### src/rtl/aes_pkg.sv
// Shared AES constants and types: S-box, round constants, round count and the
// key-expansion FSM state type.
package aes_pkg;

    localparam logic [3:0] NR = 4'd10;

    localparam logic [7:0] RCON [1:10] = '{
        8'h01, 8'h02, 8'h04, 8'h08, 8'h10, 8'h20, 8'h40, 8'h80, 8'h1b, 8'h36
    };

    // Forward S-box, shared with the encryption SubBytes stage.
    localparam logic [7:0] SBOX [0:255] = '{
        8'h63, 8'h7c, 8'h77, 8'h7b, 8'hf2, 8'h6b, 8'h6f, 8'hc5, 8'h30, 8'h01, 8'h67, 8'h2b, 8'hfe, 8'hd7, 8'hab, 8'h76,
        8'hca, 8'h82, 8'hc9, 8'h7d, 8'hfa, 8'h59, 8'h47, 8'hf0, 8'had, 8'hd4, 8'ha2, 8'haf, 8'h9c, 8'ha4, 8'h72, 8'hc0,
        8'hb7, 8'hfd, 8'h93, 8'h26, 8'h36, 8'h3f, 8'hf7, 8'hcc, 8'h34, 8'ha5, 8'he5, 8'hf1, 8'h71, 8'hd8, 8'h31, 8'h15,
        8'h04, 8'hc7, 8'h23, 8'hc3, 8'h18, 8'h96, 8'h05, 8'h9a, 8'h07, 8'h12, 8'h80, 8'he2, 8'heb, 8'h27, 8'hb2, 8'h75,
        8'h09, 8'h83, 8'h2c, 8'h1a, 8'h1b, 8'h6e, 8'h5a, 8'ha0, 8'h52, 8'h3b, 8'hd6, 8'hb3, 8'h29, 8'he3, 8'h2f, 8'h84,
        8'h53, 8'hd1, 8'h00, 8'hed, 8'h20, 8'hfc, 8'hb1, 8'h5b, 8'h6a, 8'hcb, 8'hbe, 8'h39, 8'h4a, 8'h4c, 8'h58, 8'hcf,
        8'hd0, 8'hef, 8'haa, 8'hfb, 8'h43, 8'h4d, 8'h33, 8'h85, 8'h45, 8'hf9, 8'h02, 8'h7f, 8'h50, 8'h3c, 8'h9f, 8'ha8,
        8'h51, 8'ha3, 8'h40, 8'h8f, 8'h92, 8'h9d, 8'h38, 8'hf5, 8'hbc, 8'hb6, 8'hda, 8'h21, 8'h10, 8'hff, 8'hf3, 8'hd2,
        8'hcd, 8'h0c, 8'h13, 8'hec, 8'h5f, 8'h97, 8'h44, 8'h17, 8'hc4, 8'ha7, 8'h7e, 8'h3d, 8'h64, 8'h5d, 8'h19, 8'h73,
        8'h60, 8'h81, 8'h4f, 8'hdc, 8'h22, 8'h2a, 8'h90, 8'h88, 8'h46, 8'hee, 8'hb8, 8'h14, 8'hde, 8'h5e, 8'h0b, 8'hdb,
        8'he0, 8'h32, 8'h3a, 8'h0a, 8'h49, 8'h06, 8'h24, 8'h5c, 8'hc2, 8'hd3, 8'hac, 8'h62, 8'h91, 8'h95, 8'he4, 8'h79,
        8'he7, 8'hc8, 8'h37, 8'h6d, 8'h8d, 8'hd5, 8'h4e, 8'ha9, 8'h6c, 8'h56, 8'hf4, 8'hea, 8'h65, 8'h7a, 8'hae, 8'h08,
        8'hba, 8'h78, 8'h25, 8'h2e, 8'h1c, 8'ha6, 8'hb4, 8'hc6, 8'he8, 8'hdd, 8'h74, 8'h1f, 8'h4b, 8'hbd, 8'h8b, 8'h8a,
        8'h70, 8'h3e, 8'hb5, 8'h66, 8'h48, 8'h03, 8'hf6, 8'h0e, 8'h61, 8'h35, 8'h57, 8'hb9, 8'h86, 8'hc1, 8'h1d, 8'h9e,
        8'he1, 8'hf8, 8'h98, 8'h11, 8'h69, 8'hd9, 8'h8e, 8'h94, 8'h9b, 8'h1e, 8'h87, 8'he9, 8'hce, 8'h55, 8'h28, 8'hdf,
        8'h8c, 8'ha1, 8'h89, 8'h0d, 8'hbf, 8'he6, 8'h42, 8'h68, 8'h41, 8'h99, 8'h2d, 8'h0f, 8'hb0, 8'h54, 8'hbb, 8'h16
    };

    typedef enum logic {
        IDLE   = 1'b0,
        EXPAND = 1'b1
    } state_t;

    function automatic logic [7:0] sbox(input logic [7:0] b);
        return SBOX[b];
    endfunction

endpackage

### src/rtl/sub_word.sv
// SubWord: forward S-box applied independently to each byte of a 32-bit word.
module sub_word
    import aes_pkg::*;
(
    input  logic [31:0] word_in,
    output logic [31:0] word_out
);

    for (genvar i = 0; i < 4; i++) begin : g_sbox
        assign word_out[8*i +: 8] = sbox(word_in[8*i +: 8]);
    end

endmodule

### src/rtl/dec_key_expansion.sv
// Iterative AES-128 key expansion: one round key per clock into an 11-entry
// bank, with a flat bank view and a registered random-access read port.
module dec_key_expansion
    import aes_pkg::*;
#(
    parameter int BLOCK_LENGTH = 128
) (
    input  logic                      clk,
    input  logic                      rst,
    input  logic                      start,
    input  logic [BLOCK_LENGTH-1:0]   key_in,
    output logic                      busy,
    output logic                      done,
    output logic                      keys_valid,
    output logic [11*BLOCK_LENGTH-1:0] round_keys,
    input  logic [3:0]                rd_idx,
    output logic [BLOCK_LENGTH-1:0]   rd_key,
    output state_t                    fsm_state
);

    // Handshake: start is a one-sided request taken only in IDLE (busy low);
    // there is no backpressure, and a start seen while busy is dropped.

    logic [BLOCK_LENGTH-1:0] rk [0:10];
    logic [3:0]              rnd;
    logic [3:0]              prev_idx;
    logic [BLOCK_LENGTH-1:0] prev_key;
    logic [BLOCK_LENGTH-1:0] next_key;
    logic [7:0]              rcon_b;
    logic [31:0]             rot_w;
    logic [31:0]             sub_w;
    logic [31:0]             t_w;
    logic [31:0]             w0;
    logic [31:0]             w1;
    logic [31:0]             w2;
    logic [31:0]             w3;

    always_comb begin
        prev_idx = rnd - 4'd1;
        prev_key = (prev_idx <= NR) ? rk[prev_idx] : '0;
        rcon_b   = (rnd >= 4'd1 && rnd <= NR) ? RCON[rnd] : 8'h00;
        rot_w    = {prev_key[23:0], prev_key[31:24]};
    end

    sub_word u_sub_word (
        .word_in  (rot_w),
        .word_out (sub_w)
    );

    always_comb begin
        t_w      = sub_w ^ {rcon_b, 24'h0};
        w0       = prev_key[127:96] ^ t_w;
        w1       = prev_key[95:64]  ^ w0;
        w2       = prev_key[63:32]  ^ w1;
        w3       = prev_key[31:0]   ^ w2;
        next_key = {w0, w1, w2, w3};
    end

    always_ff @(posedge clk or negedge rst) begin
        if (!rst) begin
            fsm_state  <= IDLE;
            rnd        <= '0;
            busy       <= 1'b0;
            done       <= 1'b0;
            keys_valid <= 1'b0;
            for (int k = 0; k < 11; k++) begin
                rk[k] <= '0;
            end
        end else begin
            case (fsm_state)
                IDLE: begin
                    done <= 1'b0;
                    if (start) begin
                        rk[0]      <= key_in;
                        rnd        <= 4'd1;
                        keys_valid <= 1'b0;
                        busy       <= 1'b1;
                        fsm_state  <= EXPAND;
                    end
                end
                EXPAND: begin
                    rk[rnd] <= next_key;
                    if (rnd == NR) begin
                        busy       <= 1'b0;
                        done       <= 1'b1;
                        keys_valid <= 1'b1;
                        fsm_state  <= IDLE;
                    end else begin
                        rnd <= rnd + 4'd1;
                    end
                end
                default: fsm_state <= IDLE;
            endcase
        end
    end

    always_ff @(posedge clk or negedge rst) begin
        if (!rst) begin
            rd_key <= '0;
        end else begin
            rd_key <= (rd_idx <= NR) ? rk[rd_idx] : '0;
        end
    end

    for (genvar k = 0; k < 11; k++) begin : g_flat
        assign round_keys[k*BLOCK_LENGTH +: BLOCK_LENGTH] = rk[k];
    end

endmodule

### config.mk
export PLATFORM = asap7
export DESIGN_NAME = dec_key_expansion
export DESIGN_NICKNAME = d
export VERILOG_FILES = /design/src/rtl/aes_pkg.sv /design/src/rtl/sub_word.sv /design/src/rtl/dec_key_expansion.sv
export SDC_FILE = /design/constraint.sdc
export NUM_CORES = 2
export LEC_CHECK = 0
export BUFFER_PORTS_ARGS = -buffer_cell BUFx2_ASAP7_75t_R
export CAP_MARGIN = 20
export CORE_ASPECT_RATIO = 1.2
export CORE_MARGIN = 1
export CORE_UTILIZATION = 55
export CORNER = BC
export DETAILED_ROUTE_END_ITERATION = 12
export GPL_ROUTABILITY_DRIVEN = 0
export GPL_TIMING_DRIVEN = 1
export PLACE_DENSITY = 0.78
export SYNTH_ARGS = -nofsm -noshare
export SYNTH_HDL_FRONTEND = slang
export SYNTH_HIERARCHICAL = 1
export SYNTH_MINIMUM_KEEP_SIZE = 0
export SYNTH_SLANG_ARGS = --single-unit
### constraint.sdc
# times in ps, capacitances in fF
create_clock -name clk -period 1380 [get_ports clk]
set_clock_uncertainty 20 [all_clocks]
set_input_delay 69 -clock clk [delete_from_list [all_inputs] [get_ports clk]]
set_output_delay 69 -clock clk [all_outputs]
set_load 10 [all_outputs]
# Word level (Yosys, flattened, before mapping)
# Memories as Yosys holds them, arrays and structs flattened.
# Cells that the tools add are included.
dict set report op_classes {
  bitwise_logic 13
  n_addsub 2
  n_lt_le_gt_ge 12
  eq_ne 4
  reduce_logical 4
  n_mux 37
}
# cell count
set ops {}
lappend ops {{$bwmux 1408} 1}
lappend ops {{$bmux 128 s4} 2}
lappend ops {{$mux 128} 8}
lappend ops {{$demux 128 s4} 1}
lappend ops {{$pmux 128 s2} 1}
lappend ops {{$xor 32x32->32} 5}
lappend ops {{$mux 8} 11}
lappend ops {{$ge 9x9->1 const B} 4}
lappend ops {{$not 8->9} 4}
lappend ops {{$ge 5x5->1 const B} 3}
lappend ops {{$not 4->5} 3}
lappend ops {{$le 4x4->1 const B} 3}
lappend ops {{$mux 4} 2}
lappend ops {{$pmux 1 s2} 4}
lappend ops {{$pmux 4 s2} 1}
lappend ops {{$mux 1} 6}
lappend ops {{$lt 5x1->1 const B} 1}
lappend ops {{$add 4x1->4 const B} 1}
lappend ops {{$eq 4x4->1 const B} 1}
lappend ops {{$ge 4x1->1 const B} 1}
lappend ops {{$ne 2x2->1 const B} 2}
lappend ops {{$reduce_and 2->1} 2}
lappend ops {{$sub 4x1->4 const B} 1}
lappend ops {{$logic_and 1x1->1} 2}
lappend ops {{2 further kinds} 2}
dict set report word_totals {
  n_memories 5
  register_bits 1544
  inputBits 135
  elab_cells 94
  mem_bits_ro 8320
  output_inout_bits 1540
}
# memory words word_bits rd rd_clocked_by_memory_dff wr line
set mem_list {}
lappend mem_list {{(no name shown)} 256 8 1 0 0 aes_pkg.sv:37} ;# return SBOX[b];
lappend mem_list {{(no name shown)} 256 8 1 0 0 aes_pkg.sv:37}
lappend mem_list {{(no name shown)} 256 8 1 0 0 aes_pkg.sv:37}
lappend mem_list {{(no name shown)} 256 8 1 0 0 aes_pkg.sv:37}
lappend mem_list {{(no name shown)} 16 8 1 0 0 dec_key_expansion.sv:41} ;# rcon_b = (rnd >= 4'd1 && rnd <= NR) ? RCON[rnd] : 8'h00;

# Logic depth before layout (Yosys ltp)
dict set report logic_depth {
  word_depth 17
  ltp_mapped 25
  mapped_depth_nobuf 16
}

# By module
# Netlist, hierarchy kept.
# module n_inst area_per_inst_um2 cells_each seq_area_each_um2
set modules_own_cells {}
lappend modules_own_cells {dec_key_expansion 1 1390.232 10890 585.300}
lappend modules_own_cells {sub_word 1 216.907 2133 0.000}

# Worst setup path after synthesis
# Ideal clock, no wire load.
dict set report synth_path {
  kind {reg2reg}
  start {register rnd[0]}
  end {register rk (netlist bit round_keys[1053])}
  path_slack_ps 848.9
  stages_incl_launch_ff 23
  setup_time_ps 14.7
  synth_period_minus_slack_ps 531.1
  arrival_ps 496.4
  n_path_buf 8
  t_required_ps 1345.3
  path_cell_list {DFFASRHQNx1 -> BUFx6f -> BUFx6f -> BUFx6f -> BUFx6f -> BUFx2 -> OA211x2 -> OR3x1 -> AO32x1 -> BUFx2 -> BUFx6f -> BUFx6f -> AND2x2 -> AO32x1 -> OR5x1 -> OA211x2 -> NOR2x1 -> AO221x1 -> XOR2x2 -> XNOR2x2 -> XNOR2x1 -> XOR2x2 -> OA21x2}
}
dict set report synth_between {
  elab_chain_cells 16
  elab_cells_between_ends 30
  cone_classes {add/sub (1); order compare (5); mux (12); bitwise (8); reduce/logical (2); memory (2)}
}
# item line
set synth_rtl {}
lappend synth_rtl {{from (decl)} dec_key_expansion.sv:25} ;# logic [3:0] rnd;
lappend synth_rtl {{from (signal assigned)} dec_key_expansion.sv:89} ;# rnd <= rnd + 4'd1;
lappend synth_rtl {{$sub 4x1->4 (*)} dec_key_expansion.sv:39} ;# prev_idx = rnd - 4'd1;
lappend synth_rtl {{$not 4->5 (implied by the code)} dec_key_expansion.sv:40} ;# prev_key = (prev_idx <= NR) ? rk[prev_idx] : '0;
lappend synth_rtl {{$bmux 128 s4} dec_key_expansion.sv:40}
lappend synth_rtl {{$mux 128 (implied by the code) (2 in series)} dec_key_expansion.sv:40}
lappend synth_rtl {{$mux 128 (*)} dec_key_expansion.sv:40}
lappend synth_rtl {{via prev_key[16]} dec_key_expansion.sv:27} ;# logic [BLOCK_LENGTH-1:0] prev_key;
lappend synth_rtl {{$not 8->9 (implied by the code) (*)} aes_pkg.sv:37}
lappend synth_rtl {{$mem_v2 256x8 (*)} n/a}
lappend synth_rtl {{$mux 8 (implied by the code) (*) (2 in series)} aes_pkg.sv:37}
lappend synth_rtl {{via sub_w[29]} dec_key_expansion.sv:31} ;# logic [31:0] sub_w;
lappend synth_rtl {{$xor 32x32->32 (*)} dec_key_expansion.sv:51} ;# t_w = sub_w ^ {rcon_b, 24'h0};
lappend synth_rtl {{$xor 32x32->32 (*)} dec_key_expansion.sv:52} ;# w0 = prev_key[127:96] ^ t_w;
lappend synth_rtl {{$xor 32x32->32 (*)} dec_key_expansion.sv:53} ;# w1 = prev_key[95:64] ^ w0;
lappend synth_rtl {{$xor 32x32->32 (*)} dec_key_expansion.sv:54} ;# w2 = prev_key[63:32] ^ w1;
lappend synth_rtl {{$xor 32x32->32 (*)} dec_key_expansion.sv:55} ;# w3 = prev_key[31:0] ^ w2;
lappend synth_rtl {{$bwmux 1408 (*)} dec_key_expansion.sv:82} ;# rk[rnd] <= next_key;
lappend synth_rtl {{to (signal, indexed assignment)} dec_key_expansion.sv:82}
lappend synth_rtl {{to (decl)} dec_key_expansion.sv:24} ;# logic [BLOCK_LENGTH-1:0] rk [0:10];
# The timed path passes the listed nets; every way through them passes the cells marked *. The select of a mux whose other input is x is not followed.
# A chain may end at the register's enable or synchronous reset.

# Worst setup path after layout
dict set report layout_path {
  start {register rnd[0]}
  end {register rk (netlist bit round_keys[134])}
}
dict set report layout_between {
  elab_chain_cells 16
  elab_cells_between_ends 23
  cone_classes {add/sub (1); order compare (3); mux (9); bitwise (8); reduce/logical (1); memory (1)}
}
# item line
set layout_rtl {}
lappend layout_rtl {{$sub 4x1->4 (*)} dec_key_expansion.sv:39}
lappend layout_rtl {{$not 4->5 (implied by the code)} dec_key_expansion.sv:40}
lappend layout_rtl {{$bmux 128 s4} dec_key_expansion.sv:40}
lappend layout_rtl {{$mux 128 (implied by the code) (2 in series)} dec_key_expansion.sv:40}
lappend layout_rtl {{$mux 128 (*)} dec_key_expansion.sv:40}
lappend layout_rtl {{$not 8->9 (implied by the code) (*)} aes_pkg.sv:37}
lappend layout_rtl {{$mem_v2 256x8 (*)} n/a}
lappend layout_rtl {{$mux 8 (implied by the code) (*) (2 in series)} aes_pkg.sv:37}
lappend layout_rtl {{via sub_w[6]} dec_key_expansion.sv:31}
lappend layout_rtl {{$xor 32x32->32 (*)} dec_key_expansion.sv:51}
lappend layout_rtl {{$xor 32x32->32 (*)} dec_key_expansion.sv:52}
lappend layout_rtl {{$xor 32x32->32 (*)} dec_key_expansion.sv:53}
lappend layout_rtl {{$xor 32x32->32 (*)} dec_key_expansion.sv:54}
lappend layout_rtl {{$xor 32x32->32 (*)} dec_key_expansion.sv:55}
lappend layout_rtl {{$bwmux 1408 (*)} dec_key_expansion.sv:82}
# Marked as above.

==> metrics.md <==
| Metric | Value |
|---|---|
| Synth-to-Final Area Change | `13.0%` |
| Count of buffering cells on the critical path with inverters included | `5` |
| Required time worst endpoint | `between 1000 and 1500 ps` |
| Hold-critical path depth | `5` |
| Cell at the root of the clock tree | `BUFx16f` |
| Die Span Y | `61.2 um` |
| CTS Sinks | `1544` |
| Count of final setup violators | `0` |
| Starting density of the core | `55.1%` |
| CTS H-tree lvls | `3` |
| Total routing usage reported by global routing | `26.3%` |
| Share of the clock period used by the worst path | `roughly 73%` |
| Register bit total from synthesis | `roughly 1500` |
| Antenna-violating nets left | `0` |
| DRT Wirelength | `a little over 70000 um` |
| Clock latency at the later pin of the worst-skew pair | `100 ps` |
| Terminating pin of the worst hold path | `round_keys[92]` |
| Sum of negative setup slack | `0 ps` |
| Fill cells | `between 15000 and 20000` |
| Synthesized netlist cell count | `between 10000 and 15000` |
| Cell types occupying the most area after synthesis | `DFFASRHQNx1 36%, AO21x1 11%, OA211x2 8.9%` |
| Buffer levels on the longest clock path | `3` |
| Most used cell, CP | `BUFx6f` |
| Total of hold buffers inserted after clock tree synthesis | `between 500 and 600` |
| Hold Fails Final Rpt | `0` |
| Synth async-reset ratio | `between 90% and 100%` |
| Launching element type of the critical path | `flip-flop` |
| RSZ-0062 raised after global routing | `no` |
| Number of cells on the worst reg-to-reg path | `18` |
| Count leader, synth | `AO21x1` |
| Number of remaining DRC errors | `0` |
| Cell family with the largest share of critical-path delay | `buffers and inverters` |
| Tmin final | `1014 ps` |
| Clock tree from TritonCTS | `done` |
| Avg Synthesized Cell Area | `about 0.12 um2` |
| Mapped cell area | `between 1500 and 2000 um2` |
| Area share of the largest cell type after synthesis | `between 30% and 40%` |
| Number of diodes added for antenna fixing | `0` |
| Via density | `9.52` |
| I/O Pins | `between 1500 and 2000` |
| Cells along the critical path | `BUFx6f, BUFx6f, BUFx6f, OA211x2, OR3x1, AO32x1, BUFx3, INVx1, AND2x2, OA22x2, OA222x2, AOI21x1, OA21x2, AO221x1, XOR2x2, XNOR2x1, XOR2x2, AO21x1` |
| Run status | `complete, but fails checks` |
| Final layout net count | `between 15000 and 20000` |
| Origin of the worst min-delay path | `key_in[92]` |
| Startpoint of the worst register-to-register path | `rnd[0]` |
| Yosys warns | `33` |
| Worst endpoint data arrival time | `1071 ps` |
| Critical path capture point type | `flip-flop` |
| Number of global-route vias before repair | `between 100k and 150k` |
| Failing checks | `slew limit` |
| Width of the die | `between 50 and 60 um` |
| 1st-iter DRT viols | `around 5600` |
| Core Rows | `approximately 220` |
| Top FF cell, synth | `DFFASRHQNx1` |
| Max-cap violations | `0` |
| Clock edge transition at the registers on the reported setup and hold paths | `between 15 and 20 ps` |
| Peak per-stage delay on the critical path | `between 80 and 90 ps` |
| Critical path start-end classification | `reg -> reg` |
| Max-slew headroom | `-29.1%` |
| Count of final max-slew check failures | `419` |
| Number of detailed-route iterations in the first pass | `8` |
| Reg2Reg Setup Slack | `between 300 and 400 ps` |
| Total half-perimeter wirelength after legalization and detailed placement | `between 40000 and 50000 um` |
| Pin count of the biggest net entering global routing | `~140` |
| First-pass GRT wire length | `~96000 um` |
| CORE AREA | `~2900 um2` |
| Library cell occupying the most area in the post-synthesis netlist | `DFFASRHQNx1` |
| Buffers inserted during post-CTS setup optimization | `0` |
| Hold Crit Class | `in -> reg` |
| Overflow after GRT | `0` |
| Part of the Yosys area used for sequential elements | `a little over a third` |
| Total Die Area | `roughly 3100 um2` |
| Number of buffers created by CTS | `81` |
| CP max stage cell | `INVx1` |
| Highest Clock Rate | `between 900 and 1000 MHz` |
| Via count | `~160k` |
| Maximum net fanout on the critical path | `~110` |
| Commonest cells in the netlist | `1969 x AO21x1, 1583 x INVx1, 1544 x DFFASRHQNx1` |
| Capturing point of the worst reg2reg path | `round_keys[134]` |
| Share of final-layout standard cells stronger than drive strength 1 | `37.2%` |
| Number of distinct standard cells referenced by the synthesized netlist | `50` |
| I/O Buffers | `~1700` |
| Routed wire length per instance | `around 4.4 um` |
| Slew at the pin with the worst max-slew slack | `roughly 410 ps` |
## flip-flops by register name, indices dropped and copies added (netlist names)
signal and count:
fsm_state 1, round_keys 1408, rd_key 128, rnd 4
keys_valid 1, busy 1, done 1
## cells in the final DEF, fill, tap and decap left out, drive strengths merged, types with 101 or more instances in the layout
| master | n |
|---|---|
| AND3 | 236 |
| BUF | 2490 |
| NAND2 | 1389 |
| AO221 | 118 |
| TIEHI | 1544 |
| OA211 | 1220 |
| OAI22 | 134 |
| AO32 | 347 |
| AND2 | 1344 |
| NOR2 | 226 |
| AO21 | 1969 |
| OR3 | 589 |
| INV | 1628 |
| DFFASRHQN | 1544 |
| XOR2 | 101 |
| OA21 | 437 |
## worst reg2reg max path: cells and delay by family, from the launching register on
family / cells / stage delay [ps]
DFF: 1 / 66
and+or+nand+nor: 2 / 63
AOI/OAI and AO/OA: 8 / 266
buffers and inverters: 5 / 415
xor gates and xnor gates: 3 / 171
## cell families (layout without fill, tap and decap cells)
family,Yosys count,count (layout),synth area share [%]
AOI/OAI and AO/OA,4471,4471,29.4
xor gates and xnor gates,189,189,1.92
adders and majority gates,1,1,0.00816
buffers and inverters,2887,4126,10.7
DFF,1544,1544,36.4
other,1,1544,0.00272
and+or+nand+nor,3930,3930,21.6
## area by class of cell
| cell class | instances | area [um2] | area share (%) |
|---|---|---|---|
| Clock buffer | 113 | 40.2 | 2.21 |
| Clock inverter | 33 | 5.55 | 0.306 |
| Inverter | 1603 | 70.8 | 3.90 |
| Multi-Input combinational cell | 8591 | 851 | 46.8 |
| Sequential cell | 1544 | 585 | 32.2 |
| Tap cell | 548 | 16.0 | 0.880 |
| Tie cell | 1544 | 67.5 | 3.72 |
| Timing Repair Buffer | 2377 | 180 | 9.91 |
## metal layers
layer  share of wire (%)  global-route usage, %  wire (um)  vias to the layer above
M3                    44                   49.6      32100                    23000
M7                  0.17                  0.344        121                        -
M2                    23                   50.8      16400                    80900
M1                     -                      -          -                    48100
M5                   7.8                   11.7       5690                      253
M6                  0.38                  0.443        273                       34
M4                    25                   18.4      18100                     3352
## worst max path at each step
stage,to,depth (start not counted),start,slack [ps]
6_report,round_keys[134],18,rnd[0],366
2_1_floorplan,round_keys[1053],22,rnd[0],849
4_1_cts,round_keys[150],16,rnd[1],507
3_5_place_dp,round_keys[142],17,rnd[0],516
3_3_place_gp,round_keys[1285],19,rnd[0],510
5_1_grt,round_keys[134],18,rnd[0],422
## per-stage QoR
step | instance area [um2] | worst slack [ps] | cells | hold slack (ps) | util (%)
2_1_floorplan | 1670 | 849 | 14600 | 17.1 | -
3_3_place_gp | 1730 | 510 | 15700 | 18.3 | 59.4
3_5_place_dp | 1730 | 516 | 15700 | 19.4 | 59.4
4_1_cts | 1820 | 507 | 16300 | 0.0416 | 62.3
5_1_grt | 1820 | 422 | 16400 | 12.2 | 62.3
6_report | 1820 | 366 | 16400 | 19.0 | 62.3
Power is not shown: default switching activity piles up to over one toggle a cycle in this logic, so the estimate is an artifact.
